===== config.mk =====
export PLATFORM = ihp-sg13g2
export DESIGN_NAME = spi_slave
export DESIGN_NICKNAME = d
export VERILOG_FILES = /design/src/rtl/spi_pkg.sv /design/src/rtl/spi_sync_edge.sv /design/src/rtl/spi_slave.sv
export SDC_FILE = /design/constraint.sdc
export NUM_CORES = 1
export LEC_CHECK = 0
export ABC_AREA = 1
export BUFFER_PORTS_ARGS = -buffer_cell sg13g2_buf_1
export CORE_ASPECT_RATIO = 0.75
export CORE_MARGIN = 24
export CORE_UTILIZATION = 35
export CTS_CLUSTER_SIZE = 7
export DETAILED_ROUTE_END_ITERATION = 16
export PLACE_DENSITY = 0.62
export REMOVE_ABC_BUFFERS = 1
export SLEW_MARGIN = 30
export SYNTH_ARGS = -nofsm -noshare
export SYNTH_HDL_FRONTEND = slang
export SYNTH_SLANG_ARGS = --single-unit
export TNS_END_PERCENT = 50

===== constraint.sdc =====
create_clock -name clk -period 2.73 [get_ports clk]
set_input_delay 0.273 -clock clk [delete_from_list [all_inputs] [get_ports clk]]
set_output_delay 0.273 -clock clk [all_outputs]
set_load 0.02 [all_outputs]

===== src/rtl/spi_pkg.sv =====
// spi_pkg
// Shared definitions for the SPI link blocks (master and slave side).
//   SPI_WIDTH   : default frame length in bits
//   spi_state_e : frame state, IDLE (ss high) / ACTIVE (frame window open)
package spi_pkg;

  localparam int SPI_WIDTH = 8;

  typedef enum logic [0:0] {
    IDLE   = 1'b0,
    ACTIVE = 1'b1
  } spi_state_e;

endpackage


===== src/rtl/spi_sync_edge.sv =====
// spi_sync_edge
// Brings one asynchronous SPI line into the clk domain and derives its edges.
// Ports:
//   clk, reset : system clock, synchronous active-high reset
//   din        : asynchronous input line
//   level      : synchronized level (history flop)
//   rise, fall : one-cycle edge pulses, aligned with level
// Parameters:
//   SYNC_STAGES : synchronizer depth (>= 2)
//   RESET_VAL   : idle level of the line, loaded into every flop on reset
module spi_sync_edge #(
  parameter int   SYNC_STAGES = 2,
  parameter logic RESET_VAL   = 1'b0
) (
  input  logic clk,
  input  logic reset,
  input  logic din,
  output logic level,
  output logic rise,
  output logic fall
);

  logic [SYNC_STAGES-1:0] sync_q;
  logic                   hist_q;

  // Edges are registered from the synced/history pair so they line up
  // with the history flop that is presented as the level.
  always_ff @(posedge clk) begin
    if (reset) begin
      sync_q <= {SYNC_STAGES{RESET_VAL}};
      hist_q <= RESET_VAL;
      rise   <= 1'b0;
      fall   <= 1'b0;
    end else begin
      sync_q <= {sync_q[SYNC_STAGES-2:0], din};
      hist_q <= sync_q[SYNC_STAGES-1];
      rise   <= sync_q[SYNC_STAGES-1] & ~hist_q;
      fall   <= ~sync_q[SYNC_STAGES-1] & hist_q;
    end
  end

  assign level = hist_q;

endmodule


===== src/rtl/spi_slave.sv =====
// spi_slave
// SPI mode-0 responder, oversampled in the clk domain. MSB-first frames are
// deserialized into rx_data; a one-entry transmit buffer feeds miso.
// Ports:
//   clk, reset          : system clock, synchronous active-high reset
//   sck, mosi, ss       : SPI bus from the master (ss active-low)
//   miso                : serial data to the master, 0 while idle
//   tx_data/valid/ready : load port for the next frame's transmit byte
//   rx_data/valid/ack   : last received frame, held until acknowledged
//   busy                : frame window open
// Optional build macro SPI_SLAVE_STATUS_EN adds:
//   clr_status          : clears both sticky flags (a set in the same cycle wins)
//   overrun             : a frame completed while rx_valid was still set
//   underrun            : a transmit load found the buffer empty
//
// state  | meaning
// IDLE   | ss high, miso driven 0, sck ignored
// ACTIVE | ss low, shifting frames; one buffer load per frame
module spi_slave
  import spi_pkg::*;
#(
  parameter int WIDTH       = SPI_WIDTH,
  parameter int SYNC_STAGES = 2
) (
  input  logic             clk,
  input  logic             reset,
  input  logic             sck,
  input  logic             mosi,
  input  logic             ss,
  output logic             miso,
  input  logic [WIDTH-1:0] tx_data,
  input  logic             tx_valid,
  output logic             tx_ready,
  output logic [WIDTH-1:0] rx_data,
  output logic             rx_valid,
  input  logic             rx_ack,
  output logic             busy
`ifdef SPI_SLAVE_STATUS_EN
  ,
  input  logic             clr_status,
  output logic             overrun,
  output logic             underrun
`endif
);

  localparam int CW = $clog2(WIDTH + 1);
  localparam logic [CW-1:0] LAST_BIT = CW'(WIDTH - 1);

  spi_state_e       state_q;
  logic [CW-1:0]    count_q;
  logic [WIDTH-1:0] rx_shift_q;
  logic [WIDTH-1:0] tx_shift_q;
  logic [WIDTH-1:0] tx_buf_q;

  logic sck_rise, sck_fall, sck_level_unused;
  logic ss_rise, ss_fall, ss_level_unused;
  logic mosi_level, mosi_rise_unused, mosi_fall_unused;

  logic             frame_done;
  logic             load_evt;
  logic [WIDTH-1:0] load_val;

  spi_sync_edge #(.SYNC_STAGES(SYNC_STAGES), .RESET_VAL(1'b0)) u_sync_sck (
    .clk(clk), .reset(reset), .din(sck),
    .level(sck_level_unused), .rise(sck_rise), .fall(sck_fall)
  );

  spi_sync_edge #(.SYNC_STAGES(SYNC_STAGES), .RESET_VAL(1'b1)) u_sync_ss (
    .clk(clk), .reset(reset), .din(ss),
    .level(ss_level_unused), .rise(ss_rise), .fall(ss_fall)
  );

  spi_sync_edge #(.SYNC_STAGES(SYNC_STAGES), .RESET_VAL(1'b0)) u_sync_mosi (
    .clk(clk), .reset(reset), .din(mosi),
    .level(mosi_level), .rise(mosi_rise_unused), .fall(mosi_fall_unused)
  );

  // ss rising ends the window and takes priority over any coincident sck edge.
  always_comb begin
    frame_done = (state_q == ACTIVE) && !ss_rise && sck_rise && (count_q == LAST_BIT);
    load_evt   = ((state_q == IDLE) && ss_fall) || frame_done;
    load_val   = tx_ready ? '0 : tx_buf_q;
  end

  always_ff @(posedge clk) begin
    if (reset) begin
      state_q    <= IDLE;
      count_q    <= '0;
      rx_shift_q <= '0;
      tx_shift_q <= '0;
      rx_data    <= '0;
    end else begin
      case (state_q)
        IDLE: begin
          if (ss_fall) begin
            state_q    <= ACTIVE;
            count_q    <= '0;
            rx_shift_q <= '0;
            tx_shift_q <= load_val;
          end
        end
        ACTIVE: begin
          if (ss_rise) begin
            state_q <= IDLE;
            count_q <= '0;
          end else if (sck_rise) begin
            rx_shift_q <= {rx_shift_q[WIDTH-2:0], mosi_level};
            if (count_q == LAST_BIT) begin
              rx_data    <= {rx_shift_q[WIDTH-2:0], mosi_level};
              count_q    <= '0;
              tx_shift_q <= load_val;
            end else begin
              count_q <= count_q + CW'(1);
            end
          end else if (sck_fall && (count_q != '0)) begin
            // count == 0 right after a reload: the new MSB must stay on miso
            tx_shift_q <= {tx_shift_q[WIDTH-2:0], 1'b0};
          end
        end
        default: state_q <= IDLE;
      endcase
    end
  end

  // A load samples the buffer before a same-cycle write, so the write always
  // lands in the buffer for the following frame.
  always_ff @(posedge clk) begin
    if (reset) begin
      tx_buf_q <= '0;
      tx_ready <= 1'b1;
      rx_valid <= 1'b0;
    end else begin
      if (load_evt) tx_ready <= 1'b1;
      if (tx_valid && tx_ready) begin
        tx_buf_q <= tx_data;
        tx_ready <= 1'b0;
      end
      if (frame_done) rx_valid <= 1'b1;
      else if (rx_ack) rx_valid <= 1'b0;
    end
  end

  assign miso = (state_q == ACTIVE) ? tx_shift_q[WIDTH-1] : 1'b0;
  assign busy = (state_q == ACTIVE);

`ifdef SPI_SLAVE_STATUS_EN
  always_ff @(posedge clk) begin
    if (reset) begin
      overrun  <= 1'b0;
      underrun <= 1'b0;
    end else begin
      // an ack arriving with the completing frame means the old data was read
      if (frame_done && rx_valid && !rx_ack) overrun <= 1'b1;
      else if (clr_status) overrun <= 1'b0;
      if (load_evt && tx_ready) underrun <= 1'b1;
      else if (clr_status) underrun <= 1'b0;
    end
  end
`endif

endmodule


===== ihp-sg13g2_excerpts/config.mk =====
# Some lines of ihp-sg13g2/config.mk
# The design's config.mk overrides what is set with ?=.
export DONT_USE_CELLS += \
sg13g2_lgcp_1 \
sg13g2_sighold \
sg13g2_slgcp_1 \
sg13g2_dfrbp_2
export CORE_MARGIN ?= 17.5
export PLACE_DENSITY ?= 0.65
export MIN_ROUTING_LAYER    ?= Metal2
export MAX_ROUTING_LAYER    ?= Metal5

===== ihp-sg13g2_excerpts/tech.lef =====
# Some lines of ihp-sg13g2/lef/sg13g2_tech.lef
LAYER Metal2
  TYPE ROUTING ;
  DIRECTION VERTICAL ;
  PITCH 0.48 ;
  WIDTH 0.20 ;
END Metal2
LAYER Metal3
  TYPE ROUTING ;
  DIRECTION HORIZONTAL ;
  PITCH 0.42 ;
  WIDTH 0.20 ;
END Metal3
LAYER Metal4
  TYPE ROUTING ;
  DIRECTION VERTICAL ;
  PITCH 0.48 ;
  WIDTH 0.20 ;
END Metal4
LAYER Metal5
  TYPE ROUTING ;
  DIRECTION HORIZONTAL ;
  PITCH 0.42 ;
  WIDTH 0.20 ;
END Metal5
# Some lines of ihp-sg13g2/lef/sg13g2_stdcell.lef
SITE CoreSite
  CLASS CORE ;
  SIZE 0.48 BY 3.78 ;
END CoreSite

===== ihp-sg13g2_excerpts/setRC.tcl =====
# Some lines of ihp-sg13g2/setRC.tcl
# Resistance in kohm and capacitance in pF, per um of wire. Final timing uses extracted values instead.
set_layer_rc -layer Metal2 -resistance 2.53519E-03 -capacitance 1.69121E-04
set_layer_rc -layer Metal3 -resistance 1.54329E-03 -capacitance 1.82832E-04
set_layer_rc -layer Metal4 -resistance 6.31424E-04 -capacitance 1.66454E-04
set_layer_rc -layer Metal5 -resistance 6.84051E-04 -capacitance 8.57431E-05
set_wire_rc -signal -resistance 2.07259E-03 -capacitance 1.73072E-04
set_wire_rc -clock -resistance 2.48603E-03 -capacitance 1.44812E-04

===== ihp-sg13g2_excerpts/cells.lib =====
/* Excerpt of the cell library that the flow read, with its values unchanged. Cells: for some kinds
   of gate, the type with the most total area after synthesis of run 1. It also covers part of the
   worst setup path after synthesis of run 1. Some of that path's arcs have their delay table, with
   only the index points near the path's slews and loads. Of an arc's conditions, only those that
   set its delay on the path are kept. Other cells, attributes and tables are omitted. */
/* ihp-sg13g2/lib/sg13g2_stdcell_typ_1p20V_25C.lib */
library (sg13g2_stdcell_typ_1p20V_25C) {
  delay_model : table_lookup;
  capacitive_load_unit (1,pf);
  leakage_power_unit : "1pW";
  time_unit : "1ns";
  voltage_unit : "1V";
  nom_temperature : 25;
  nom_voltage : 1.2;
  operating_conditions (sg13g2_stdcell_typ_1p20V_25C) {
    process : 1;
    temperature : 25;
    voltage : 1.2;
  }
  lu_table_template (TIMING_DELAY_7x7ds1) {
    variable_1 : input_net_transition;
    variable_2 : total_output_net_capacitance;
  }
  cell (sg13g2_a21oi_1) {
    area : 9.072;
    cell_leakage_power : 114.477;
    pin (Y) {
      direction : "output";
      function : "!((A1*A2)+B1)";
      timing () {
        related_pin : "B1";
        timing_sense : negative_unate;
        timing_type : combinational;
        when : "(A1 * !A2)";
        cell_fall (TIMING_DELAY_7x7ds1) {
          index_1 ("0.0186, 0.0966");
          index_2 ("0.001, 0.0234");
          values ( \
            "0.0222611, 0.0743531", \
            "0.0440485, 0.120523" \
          );
        }
      }
    }
    pin (A1) {
      direction : "input";
      capacitance : 0.00301392;
    }
    pin (A2) {
      direction : "input";
      capacitance : 0.00304949;
    }
    pin (B1) {
      direction : "input";
      capacitance : 0.00287829;
    }
  }
  cell (sg13g2_buf_4) {
    area : 14.5152;
    pin (X) {
      direction : "output";
      function : "A";
      timing () {
        related_pin : "A";
        timing_sense : positive_unate;
        timing_type : combinational;
        cell_fall (TIMING_DELAY_7x7ds1) {
          index_1 ("0.0186, 0.0966, 0.174, 0.3294");
          index_2 ("0.001, 0.0936");
          values ( \
            "0.0624446, 0.126646", \
            "0.0998451, 0.165055", \
            "0.124525, 0.191821", \
            "0.159644, 0.231784" \
          );
        }
      }
    }
    pin (A) {
      direction : "input";
      capacitance : 0.00370215;
    }
  }
  cell (sg13g2_dfrbpq_1) {
    area : 48.9888;
    cell_leakage_power : 510.516;
    pin (Q) {
      direction : "output";
      function : "IQ";
    }
    pin (CLK) {
      direction : "input";
      capacitance : 0.00276968;
    }
    pin (D) {
      direction : "input";
      capacitance : 0.00141962;
    }
    pin (RESET_B) {
      direction : "input";
      capacitance : 0.00508666;
    }
    ff (IQ,IQN) {
      clear : "RESET_B'";
      clocked_on : "CLK";
      next_state : "D";
    }
  }
  cell (sg13g2_inv_1) {
    area : 5.4432;
    cell_leakage_power : 63.0032;
    pin (Y) {
      direction : "output";
      function : "!(A)";
    }
    pin (A) {
      direction : "input";
      capacitance : 0.00286745;
    }
  }
  cell (sg13g2_nand2_1) {
    area : 7.2576;
    cell_leakage_power : 81.2456;
    pin (Y) {
      direction : "output";
      function : "!(A*B)";
    }
    pin (A) {
      direction : "input";
      capacitance : 0.00288593;
    }
    pin (B) {
      direction : "input";
      capacitance : 0.00297812;
    }
  }
  cell (sg13g2_nand2_2) {
    area : 10.8864;
    pin (Y) {
      direction : "output";
      function : "!(A*B)";
      timing () {
        related_pin : "B";
        timing_sense : negative_unate;
        timing_type : combinational;
        cell_fall (TIMING_DELAY_7x7ds1) {
          index_1 ("0.0186, 0.0966, 0.174");
          index_2 ("0.001, 0.0468");
          values ( \
            "0.0335398, 0.133185", \
            "0.0573555, 0.170153", \
            "0.0707263, 0.201703" \
          );
        }
      }
    }
    pin (A) {
      direction : "input";
      capacitance : 0.00559162;
    }
    pin (B) {
      direction : "input";
      capacitance : 0.00571313;
    }
  }
  cell (sg13g2_o21ai_1) {
    area : 9.072;
    cell_leakage_power : 126.64;
    pin (Y) {
      direction : "output";
      function : "!((A1+A2)*B1)";
      timing () {
        related_pin : "A2";
        timing_sense : negative_unate;
        timing_type : combinational;
        cell_rise (TIMING_DELAY_7x7ds1) {
          index_1 ("0.0186, 0.0966");
          index_2 ("0.001, 0.0234");
          values ( \
            "0.0584838, 0.216364", \
            "0.0878974, 0.251992" \
          );
        }
      }
    }
    pin (A1) {
      direction : "input";
      capacitance : 0.00337155;
    }
    pin (A2) {
      direction : "input";
      capacitance : 0.0033406;
    }
    pin (B1) {
      direction : "input";
      capacitance : 0.00320963;
    }
  }
}

# Yosys cells after proc, flatten, opt, wreduce, memory -nomap -nowiden
# Cells that the tools add are included.
# Widths: inputs -> output; s select.
[word_totals] n_memories=0 input_bits=15 ram_bits=0 latchBits=0 output_inout_bits=12 reg_bits=51 romBits=0
[op_classes] n_div=0 multipliers=0 n_addsub=1 eq_ne=7 order_cmp=0 n_reduce_logical=15 n_shift=0 muxes=24 n_bitwise=10
[op_table] cell="$mux 8" n=6
[op_table] cell="$mux 7" n=3
[op_table] cell="$mux 4" n=4
[op_table] cell="$pmux 8 s2" n=1
[op_table] cell="$pmux 7 s2" n=1
[op_table] cell="$pmux 4 s2" n=1
[op_table] cell="$reduce_and 4->1" n=2
[op_table] cell="$mux 1" n=7
[op_table] cell="$logic_and 1x1->1" n=6
[op_table] cell="$ne 3x1->1 const B" n=2
[op_table] cell="$not 1->1" n=6
[op_table] cell="$add 4x1->4 const B" n=1
[op_table] cell="$and 1x1->1" n=4
[op_table] cell="$eq 4x3->1 const B" n=1
[op_table] cell="$ne 2x1->1 const B" n=2
[op_table] cell="$reduce_bool 2->1" n=2
[op_table] cell="$reduce_bool 4->1" n=1
[op_table] cell="$ne 3x3->1 const B" n=1
[op_table] cell="$reduce_and 3->1" n=1
[op_table] cell="$ne 2x2->1 const B" n=1
[op_table] cell="$pmux 1 s2" n=1
[op_table] cell="$reduce_and 2->1" n=1
[op_table] cell="$logic_not 1->1" n=1
[op_table] cell="$logic_or 1x1->1" n=1

# Logic depth before layout (Yosys ltp)
# Gate-level depths: netlist of run 1.
[logic_depth] ltp_word=7 depth_mapped=8 mapped_depth_nobuf=8

# Cells and area by module
# From an unflattened synthesis of run 1, not the netlist that was laid out.
[unflattened] hier_cells=249 hier_area_um2=4245.4
[modules_own_cells] mod="spi_slave" cells_per_inst=209 area_per_inst_um2=3249.3 seq_area_each_um2=1861.6 n_inst=1
[modules_own_cells] mod="spi_sync_edge at u_sync_mosi ..." cells_per_inst=13 area_per_inst_um2=328.4 seq_area_each_um2=244.9 n_inst=2
[modules_own_cells] mod="spi_sync_edge at u_sync_ss" cells_per_inst=14 area_per_inst_um2=339.3 seq_area_each_um2=244.9 n_inst=1

# Worst setup path after synthesis of run 1
# No wires, ideal clock.
[synth_timing] path_kind="reg2reg" start="reg state_q (netlist: busy)" end="reg rx_data[4]" required_time_ns=2.608 period_less_slack_ns=1.009 arrival_time_ns=0.887 path_stages_with_launch=7 n_path_buf=1 setup_ns=0.122 path_slack_ns=1.721 cell_sequence="dfrbpq_1 -> nand2b_2 -> nor2b_2 -> nand2_2 -> buf_4 -> o21ai_1 -> a21oi_1"
[synth_via] elab_chain_cells=1
[synth_rtl] item="start, declared" line_no="spi_slave.sv:49" source="spi_state_e state_q;"
[synth_rtl] item="start signal, assigned" line_no="spi_slave.sv:87" source="state_q <= IDLE;"
[synth_rtl] item="start signal, assigned" line_no="spi_slave.sv:96" source="state_q <= ACTIVE;"
[synth_rtl] item="start signal, assigned" line_no="spi_slave.sv:104" source="state_q <= IDLE;"
[synth_rtl] item="$reduce_and 4->1 (no line)"
[synth_rtl] item="end signal, assigned" line_no="spi_slave.sv:109" source="rx_data <= {rx_shift_q[WIDTH-2:0], mosi_level};"
[synth_rtl] item="end, declared" line_no="spi_slave.sv:34" source="output logic [WIDTH-1:0] rx_data,"
# No other way between the ends.
# A chain may end at the register's enable or synchronous reset.

# Worst setup path in the final report of run 1
[layout_timing] start="reg state_q (netlist: busy)" end="reg rx_data[0]"
# The elaborated chain is that of the path after synthesis.

# Cells and area after synthesis of run 1, for the excerpt's cell types
[synth_cell_usage] cell="dfrbpq_1" n=51 area_um2=2498.4
[synth_cell_usage] cell="a21oi_1" n=29 area_um2=263.1
[synth_cell_usage] cell="nand2_1" n=26 area_um2=188.7
[synth_cell_usage] cell="inv_1" n=33 area_um2=179.6
[synth_cell_usage] cell="o21ai_1" n=18 area_um2=163.3
[synth_cell_usage] cell="nand2_2" n=3 area_um2=32.7
[synth_cell_usage] cell="buf_4" n=1 area_um2=14.5
[synth_cell_usage] cell="types not in the excerpt (16)" n=78 area_um2=703.7
[synth_cell_usage] cell="all cells" n=239 area_um2=4044.0

# Cell delays on the worst setup path before layout of run 1
# No wires, ideal clock.
[synth_path_start] path_kind="reg2reg" launch_clk_at_ns=0.0000
[synth_path_arcs] cell="dfrbpq_1" pins="CLK -> Q" edge_in_out="rise -> rise" input_transition_ns=0.0000 fanout=5 load_pF=0.0375 cell_delay_ns=0.2516
[synth_path_arcs] cell="nand2b_2" pins="B -> Y" edge_in_out="rise -> fall" input_transition_ns=0.1596 fanout=6 load_pF=0.0201 cell_delay_ns=0.1170
[synth_path_arcs] cell="nor2b_2" pins="A -> Y" edge_in_out="fall -> rise" input_transition_ns=0.0928 fanout=8 load_pF=0.0280 cell_delay_ns=0.1388
[synth_path_arcs] cell="nand2_2" pins="B -> Y" edge_in_out="rise -> fall" input_transition_ns=0.1385 fanout=9 load_pF=0.0285 cell_delay_ns=0.1382
[synth_path_arcs] cell="buf_4" pins="A -> X" edge_in_out="fall -> fall" input_transition_ns=0.1049 fanout=10 load_pF=0.0302 cell_delay_ns=0.1232
[synth_path_arcs] cell="o21ai_1" pins="A2 -> Y" edge_in_out="fall -> rise" input_transition_ns=0.0402 fanout=1 load_pF=0.0030 cell_delay_ns=0.0805
[synth_path_arcs] cell="a21oi_1" pins="B1 -> Y" edge_in_out="rise -> fall" input_transition_ns=0.0690 fanout=1 load_pF=0.0014 cell_delay_ns=0.0376
[synth_path_end] arrival_time_ns=0.8869 required_time_ns=2.6076 path_slack_ns=1.7207

==> results.toml, run 1 <==
[worst_setup_path]
crit_buf_inv = 1
critPathTopFamily = "simple AND/OR/NAND/NOR gates"
path_cells = "nand2b_2 -> nor2b_2 -> nand2_2 -> buf_1 -> o21ai_1 -> a21oi_1"
end_kind = "flip-flop"
max_stage_delay_ns = 0.25
critPathLaunchType = "flip-flop"
worst_ep_arrival_time_ns = 1.27
worstPathMaxFanout = 8
cp_slowest_cell = "dfrbpq_1"
crit_type = "reg2reg"
cp.required_ns = 2.84

[clock_tree]
ctsHtreeMaxLevel = 3
clk_latency_ns = 0.23
root_buffer = "buf_4"
clkSinkCount = 51
cts.reportedPaths.clkPinSlew_ns = 0.05
cts_setup_buffers = 0
cts_tree = "built"
ctsLongestPathBuffers = 2
cts-buffers-inserted = 9
cts_hold_buf = 0
cts_resized = 0

[logic_synthesis]
synth_top_area_cell = "dfrbpq_1"
ys.flop_type = "dfrbpq_1"
synthTopCellsByArea = "dfrbpq_1, a21oi_1, nand2_1"
synth-seq-cells = 51
avgSynthCellArea_um2 = 16.9
yosysSeqAreaShare_pct = 61.8
syn_area_um2 = 4040
yosysTopAreaCellShare_pct = 61.8
syn_inst = 239
ys_warn_count = 1
ys_types = 23

[placement]
dp.cells = 322
dp_slack_ns = 1.59
gp_congestion = 0.470
hpwl_um = 4860
port_buffers = 26

[sta]
clock_skew_ns = 0.00569
fmax_ghz = 0.862
worst_pin_slew_ns = 0.332
rsz0062_at_grt = "false"
finalSetupTns_ns = 0
slew_violations = 0
relSlewSlack_pct = 86.7
fin_crit_ns = 1.16
setup_viol = 0
finalHoldViolations = 0
final.setup.worst_slack_ns = 1.57
fin_crit_sh_pct = 42.5
drv_fanout = 0

[detailed_routing]
drtPass1Iterations = 4
ant_nets = 0
wl_metal3_um = 2930
wl_metal2_um = 3430
wl_metal4_um = 24
wl_um = 6390
wire_per_inst_um = 19.0
drc = 0
viasPerCell = 4.88
vias = 1638
drt_iter0_markers = 76

[floorplanning]
initial_core_util_pct = 37.6
ios = 27
rows = 23
core_area_um2 = 10800
taps = 0
chipHeight_um = 141
dieWidth_um = 172
die_area_um2 = 24300

[grt]
grt.overflow.total = 0
grt_pass1_wl_um = 10400
grt_max_degree = 9
grt_pass1_vias = 1711
grtUsageTotal_pct = 3.79
antenna_found_initial = 0

[pwr]
peakVddDrop_mv = 2.55
leakagePower_uw = 0.385
pwr_density_cell_nw_per_um2 = 292

[flow_run]
cap_violations = 0

[cells_and_area]
finalNonFillerCells = 336
diodes = 0
finalNetCount = 348
syn2layout_area_growth_pct = 18.6
drive_gt1_share_pct = 5.65

[hold_path]
hold_path_class = "in2reg"

[status]
outcome = "finished, final reports clean"
==> layout by cell type, fill, tap and decap left out <==
master | Yosys | final
o21ai_1 | 18 | 18
nand2_2 | 3 | 3
a22oi_1 | 7 | 7
nor2b_2 | 2 | 2
and3_1 | 2 | 2
buf_1 | 6 | 40
nor3_1 | 6 | 6
nor3_2 | 1 | 1
a21o_1 | 1 | 1
dfrbpq_1 | 51 | 51
buf_4 | 1 | 9
nand2b_1 | 5 | 5
nand2b_2 | 1 | 1
nand2_1 | 26 | 26
nor2_1 | 20 | 20
nor2b_1 | 14 | 14
a21oi_1 | 29 | 29
inv_2 | 2 | 2
tiehi | 1 | 51
nand3_1 | 8 | 8
nor2_2 | 1 | 1
nand3b_1 | 1 | 1
inv_1 | 33 | 38
==> registers in the layout, indices dropped and copies added, names as in the netlist <==
register / flops
busy: 1
count_q: 4
rx_data: 8
rx_shift_q: 7
rx_valid: 1
tx_buf_q: 8
tx_ready: 1
tx_shift_q: 8
u_sync_mosi.level: 1
u_sync_mosi.sync_q: 2
u_sync_sck.fall: 1
u_sync_sck.level: 1
u_sync_sck.rise: 1
u_sync_sck.sync_q: 2
u_sync_ss.fall: 1
u_sync_ss.level: 1
u_sync_ss.rise: 1
u_sync_ss.sync_q: 2
==> cell usage after synthesis, types with 2 or more instances <==
library cell and n:
inv_1 33, inv_2 2, o21ai_1 18, nand2_2 3
buf_1 6, a21oi_1 29, nand2_1 26, dfrbpq_1 51
nor2_1 20, nand3_1 8, a22oi_1 7, nor2b_2 2
and3_1 2, nor2b_1 14, nand2b_1 5, nor3_1 6
==> metrics by stage <==
step	area, um^2	power (uW)	utilization (%)	hold slack (ns)
floorplan	4350	1100	-	0.232
global placement	4640	1120	43.1	0.240
detailed placement	4640	1130	43.1	0.247
CTS	4800	1410	44.6	0.170
global route	4800	1450	44.6	0.153
finish	4800	1400	44.6	0.181
==> per-layer routing <==
| layer | global-route usage, % | up-vias | part of all wire (%) |
|---|---|---|---|
| Metal2 | 9.17 | 681 | 54 |
| Metal4 | 0 | 0 | 0.38 |
| Metal1 | - | 951 | - |
| Metal5 | 0 | - | 0 |
| Metal3 | 6.30 | 6 | 46 |
==> layout make-up <==
class / count / area [um^2]
tie: 51 / 370
multi-input combinational: 145 / 1290
sequential: 51 / 2500
timing repair buffer: 40 / 290
clock buffer: 9 / 131
fill: 666 / 5970
inverter: 35 / 194
clock inverter: 5 / 27.2
==> where the power goes <==
group | switching (uW) | internal (uW) | total [uW]
combinational | 45.5 | 26.8 | 72.3
clock | 162 | 127 | 290
sequential | 7.52 | 1030 | 1040
==> kinds of logic (layout without fill, tap and decap cells) <==
| kind of cell | after synthesis | in the layout | synth area share (%) |
|---|---|---|---|
| DFF | 51 | 51 | 61.8 |
| and+or+nand+nor | 90 | 90 | 19.1 |
| buffers and inverters | 42 | 89 | 6.24 |
| other | 1 | 51 | 0.179 |
| AOI/OAI and AO/OA | 55 | 55 | 12.7 |
==> final timing paths <==
kind                            slack, ns                   end        startpoint  depth (start not counted)
worst min register to register       0.26       u_sync_sck.rise  u_sync_sck.level                          1
worst min-delay path                 0.18  u_sync_sck.sync_q[0]               sck                          2
worst max register to register       1.57            rx_data[0]              busy                          6
worst max-delay path                 1.57            rx_data[0]              busy                          6
Note: power is estimated with default switching activity, not from simulation.
==> inputs of run 2 (changes only) <==
Clock period 2.73 ns to 1.1 ns, I/O delays scaled along.
==> run 2 against run 1 <==
Compared with the run above: clock skew is 0.00098 ns lower; power is 150% higher; count of clock-buffer cells in the layout unchanged; critical path depth up 2; combinational power grew to 2.7 times the previous value; utilization grew 1.2 points; register-to-register slack lost 1.5 ns; critical endpoint is now tx_shift_q[6]; highest routed layer unchanged.
==> results.toml, run 2 (synthesized netlist as in run 1, its figures left out) <==
[worst_setup_path]
worst_ep_arrival_time_ns = 1.10
worst_r2r_endpoint = "tx_shift_q[6]"
worstPathMaxFanout = 4
cp.required_ns = 1.21
critPathLaunchType = "flip-flop"
ff2ff_path_depth = 8
timing.rr.start = "count_q[1]"
end_kind = "flip-flop"
crit_type = "reg2reg"
regToRegSetupSlack_ns = 0.11

[placement]
placed_cell_area_um2 = 4690
gp_congestion = 0.469
port_buffers = 26
dp.cells = 327
hpwl_um = 5040

[sta]
finalSetupTns_ns = 0
fmax_ghz = 1.01
fin_crit_sh_pct = 90.1
slew_violations = 0
setup_viol = 0
drv_fanout = 0
fin_crit_ns = 0.991
relSlewSlack_pct = 89.5
finalHoldViolations = 0
clock_skew_ns = 0.00471
worst_pin_slew_ns = 0.262

[cells_and_area]
final_common_cell = "tiehi"
finalNetCount = 360
fill_cells = 679
multi_input_area_um2 = 1290
design_area_um2 = 4930
syn2layout_area_growth_pct = 21.9
regArea_um2 = 2500
drive_gt1_share_pct = 7.76
finalNonFillerCells = 348
final_cell_mix = "tiehi, dfrbpq_1, buf_1"
diodes = 0
final_util_pct = 45.8
reg_top3 = "rx_data x8, tx_buf_q x8, tx_shift_q x8"

[detailed_routing]
viasPerCell = 4.80
wl_um = 6470
wire_per_inst_um = 18.6
ant_nets = 0
drc = 0
drtPass1Iterations = 4
drt_iter0_markers = 97
vias = 1670

[grt]
grt.overflow.total = 0
grtUsageTotal_pct = 3.87
grt_pass1_wl_um = 10500
grt_pass1_vias = 1781
antenna_found_initial = 0
grt_max_degree = 9

[hold_path]
hold_start = "ss"
hold_path_class = "in2reg"
holdPathStages = 2
hold_end = "u_sync_ss.sync_q[0]"

[floorplanning]
dieWidth_um = 172
core_area_um2 = 10800
chipHeight_um = 141
rows = 23
die_area_um2 = 24300
taps = 0
ios = 27
initial_core_util_pct = 37.6

[pwr]
leakagePower_uw = 0.376
pwr_density_cell_nw_per_um2 = 707
total_power_uw = 3490
peakVddDrop_mv = 11.1

[flow_run]
cap_violations = 0

[clock_tree]
root_buffer = "buf_4"
clkSinkCount = 51
clk_latency_ns = 0.23
cts-buffers-inserted = 9
ctsLongestPathBuffers = 2
ctsHtreeMaxLevel = 3
cts_tree = "built"
cts.reportedPaths.clkPinSlew_ns = 0.05

[status]
outcome = "finished, final reports clean"
-- run 2: changes by cell type in the layout (fill, tap and decap cells not counted), sizes merged --
cell | before | now
dlygate4sd3 | 0 | 2
buf | 49 | 59
-- run 2: worst max path at each step --
| stage | start | end | slack [ns] | cells past startpoint |
|---|---|---|---|---|
| 2_1_floorplan | busy | tx_ready | 0.09 | 5 |
| 3_3_place_gp | busy | tx_shift_q[7] | 0.12 | 7 |
| 3_5_place_dp | busy | tx_shift_q[2] | 0.09 | 9 |
| 4_1_cts | busy | tx_shift_q[2] | 0.07 | 9 |
| 5_1_grt | count_q[1] | tx_shift_q[1] | -0.001 | 8 |
| 6_report | count_q[1] | tx_shift_q[6] | 0.11 | 8 |
-- run 2: worst max-delay path, stage by stage (launching register included) --
cell and delay, ns:
dfrbpq_1 0.22, nand2_2 0.07, nor3_2 0.12, nor2b_1 0.07
nor2b_2 0.08, nand2_2 0.09, buf_4 0.10, nand2_1 0.03
nor2b_1 0.09
-- run 2: power breakdown --
| group | internal (uW) | switching, uW | total (uW) |
|---|---|---|---|
| registers | 2560 | 18.6 | 2580 |
| clock network | 315 | 397 | 713 |
| logic | 78.9 | 114 | 193 |
-- run 2: layout make-up --
class                      count  share of cell area, %
timing repair buffer          52                   8.43
clock buffer                   9                   2.65
tie                           51                   7.51
sequential                    51                   50.8
clock inverter                 5                  0.552
inverter                      35                   3.94
multi-input combinational    145                   26.2
-- run 2: routing by layer --
| metal | global-route usage, % | vias to the layer above | routed length (um) |
|---|---|---|---|
| Metal2 | 9.22 | 674 | 3450 |
| Metal5 | 0 | - | 0 |
| Metal3 | 6.53 | 21 | 2950 |
| Metal1 | - | 975 | - |
| Metal4 | 0 | 0 | 72 |
-- run 2: timing repair --
action	in CTS	in global routing
hold buffers	1	1
endpoints found under the hold margin	1	1
setup buffers	0	5
endpoints found under the setup margin	0	10
gates resized for setup	0	3
-- run 2: per-stage QoR --
stage	worst slack, ns	hold slack [ns]
3_3_place_gp	0.116	0.241
2_1_floorplan	0.0874	0.163
5_1_grt	-0.000968	0.00297
6_report	0.109	0.0263
4_1_cts	0.0705	0.00133
3_5_place_dp	0.0906	0.243
==> inputs of run 3 (changes only) <==
Settings changed: SETUP_SLACK_MARGIN set to 0.5.
==> run 3 against run 2 <==
Compared with the run above: sequential cell count stayed put; worst hold slack barely moved; global-route usage is 0.10 points higher; count of clock-buffer cells in the layout did not move; first-iteration DRC count is 3.1% lower; sequential power about the same; power rose by 0.97%; cell count rose by 3.2%; via count up 3.5%; combinational power increased by 16%; fmax up 2.5%.
==> results.toml, run 3 (synthesized netlist as in run 1, its figures left out) <==
[status]
outcome = "finished, final reports clean"

[clock_tree]
ctsHtreeMaxLevel = 3
clk_latency_ns = 0.23
clkSinkCount = 51
cts_tree = "built"
cts.reportedPaths.clkPinSlew_ns = 0.05
cts-buffers-inserted = 9
ctsLongestPathBuffers = 2
root_buffer = "buf_4"

[sta]
relSlewSlack_pct = 91.9
finalSetupTns_ns = 0
drv_fanout = 0
slew_violations = 0
worst_pin_slew_ns = 0.202
finalHoldViolations = 0
fin_crit_sh_pct = 87.9
rsz0062_at_grt = "true"
clock_skew_ns = 0.00477
fmax_ghz = 1.03
setup_viol = 0
fin_crit_ns = 0.966

[pwr]
peakVddDrop_mv = 10.2
pwr_density_cell_nw_per_um2 = 682
leakagePower_uw = 0.367

[detailed_routing]
drt_iter0_markers = 94
viasPerCell = 4.81
ant_nets = 0
wl_metal4_um = 57
wire_per_inst_um = 19.0
wl_metal3_um = 2990
drtPass1Iterations = 4
wl_um = 6820
vias = 1728
drc = 0
top_layer_used = "Metal4"
wl_metal2_um = 3770

[cells_and_area]
diodes = 0
final_common_cell = "tiehi"
drive_gt1_share_pct = 15.6
fill_cells = 663
finalNonFillerCells = 359
reg_top3 = "rx_data x8, tx_buf_q x8, tx_shift_q x8"
final_cell_mix = "tiehi, buf_1, dfrbpq_1"
finalNetCount = 371
design_area_um2 = 5160
syn2layout_area_growth_pct = 27.5

[worst_setup_path]
end_kind = "flip-flop"
cp.required_ns = 1.21
max_stage_delay_ns = 0.21
critPathLaunchType = "flip-flop"
cp_slowest_cell = "dfrbpq_2"
crit_buf_inv = 1
critPathTopFamily = "simple AND/OR/NAND/NOR gates"
worst_ep_arrival_time_ns = 1.08
worstPathMaxFanout = 4
crit_path_frequent_cell = "nand2_2"
crit_type = "reg2reg"
path_cells = "nand2_2 -> nor3_2 -> nor2b_2 -> nor2b_2 -> nand2_2 -> buf_2 -> nand2_2 -> nor2b_1"

[placement]
port_buffers = 26
hpwl_um = 5040
placed_cell_area_um2 = 4690
dp.cells = 327
gp_congestion = 0.469

[grt]
antenna_found_initial = 0
grt_max_degree = 9
grt_pass1_vias = 1847
grt.overflow.total = 0
grtUsageTotal_pct = 3.97
grt_pass1_wl_um = 10800

[floorplanning]
rows = 23
initial_core_util_pct = 37.6
taps = 0
dieWidth_um = 172
chipHeight_um = 141
ios = 27
die_area_um2 = 24300
core_area_um2 = 10800

[flow_run]
cap_violations = 0

[hold_path]
hold_path_class = "in2reg"
==> run 3: changes by cell type in the layout (fill, tap and decap cells not counted), moves of 3 or more <==
cell / delta
buf_2: +4
buf_8: +3
dfrbpq_1: -4
dfrbpq_2: +4
nand2_1: -9
nand2_2: +9
==> run 3: worst paths after layout <==
check                                       from                   to  slack [ns]  depth (start not counted)
worst max-delay path                  count_q[1]        tx_shift_q[4]        0.13                          8
worst min-delay path                          ss  u_sync_ss.sync_q[0]        0.03                          2
worst max register to register        count_q[1]        tx_shift_q[4]        0.13                          8
worst min register to register  u_sync_sck.level      u_sync_sck.rise        0.26                          1
==> run 3: worst register-to-register path: stages (launching register included) <==
cell,delay [ns]
dfrbpq_2,0.21
nand2_2,0.07
nor3_2,0.10
nor2b_2,0.05
nor2b_2,0.08
nand2_2,0.11
buf_2,0.11
nand2_2,0.03
nor2b_1,0.08
==> run 3: per-layer routing <==
| layer | up-vias | global-route usage [%] |
|---|---|---|
| Metal1 | 997 | - |
| Metal2 | 715 | 9.59 |
| Metal3 | 16 | 6.61 |
| Metal4 | 0 | 0 |
| Metal5 | - | 0 |
==> run 3: timing repair <==
| action | 4_1_cts | 5_1_grt |
|---|---|---|
| gates cloned | 0 | 0 |
| pin swaps | 7 | 6 |
| setup endpoints to repair | 50 | 50 |
| hold buffers | 1 | 1 |
| hold endpoints to repair | 1 | 1 |
| resized for setup | 17 | 18 |
| setup buffers | 12 | 4 |
==> run 3: final cells by class <==
class	instances	area (um^2)	area share, %
Clock buffer	9	131	2.53
Clock inverter	5	27.2	0.528
Inverter	35	198	3.83
Multi-Input combinational cell	145	1360	26.3
Sequential cell	51	2510	48.6
Tie cell	51	370	7.18
Timing Repair Buffer	63	566	11.0
==> run 3: per-stage QoR <==
stage | hold slack, ns | setup WS [ns] | util (%) | power [uW]
global placement | 0.241 | 0.116 | 43.5 | 2800
floorplan | 0.163 | 0.0874 | - | 2730
global route | 0.00297 | 0.0346 | 47.9 | 3650
CTS | 0.00133 | 0.147 | 46.7 | 3540
finish | 0.0262 | 0.134 | 47.9 | 3520
detailed placement | 0.243 | 0.0906 | 43.5 | 2800
==> run 3: report_power, final <==
group          switching, uW  internal [uW]  total (uW)
Combinational            126           97.9         223
Sequential              19.8           2560        2580
Clock                    398            315         714
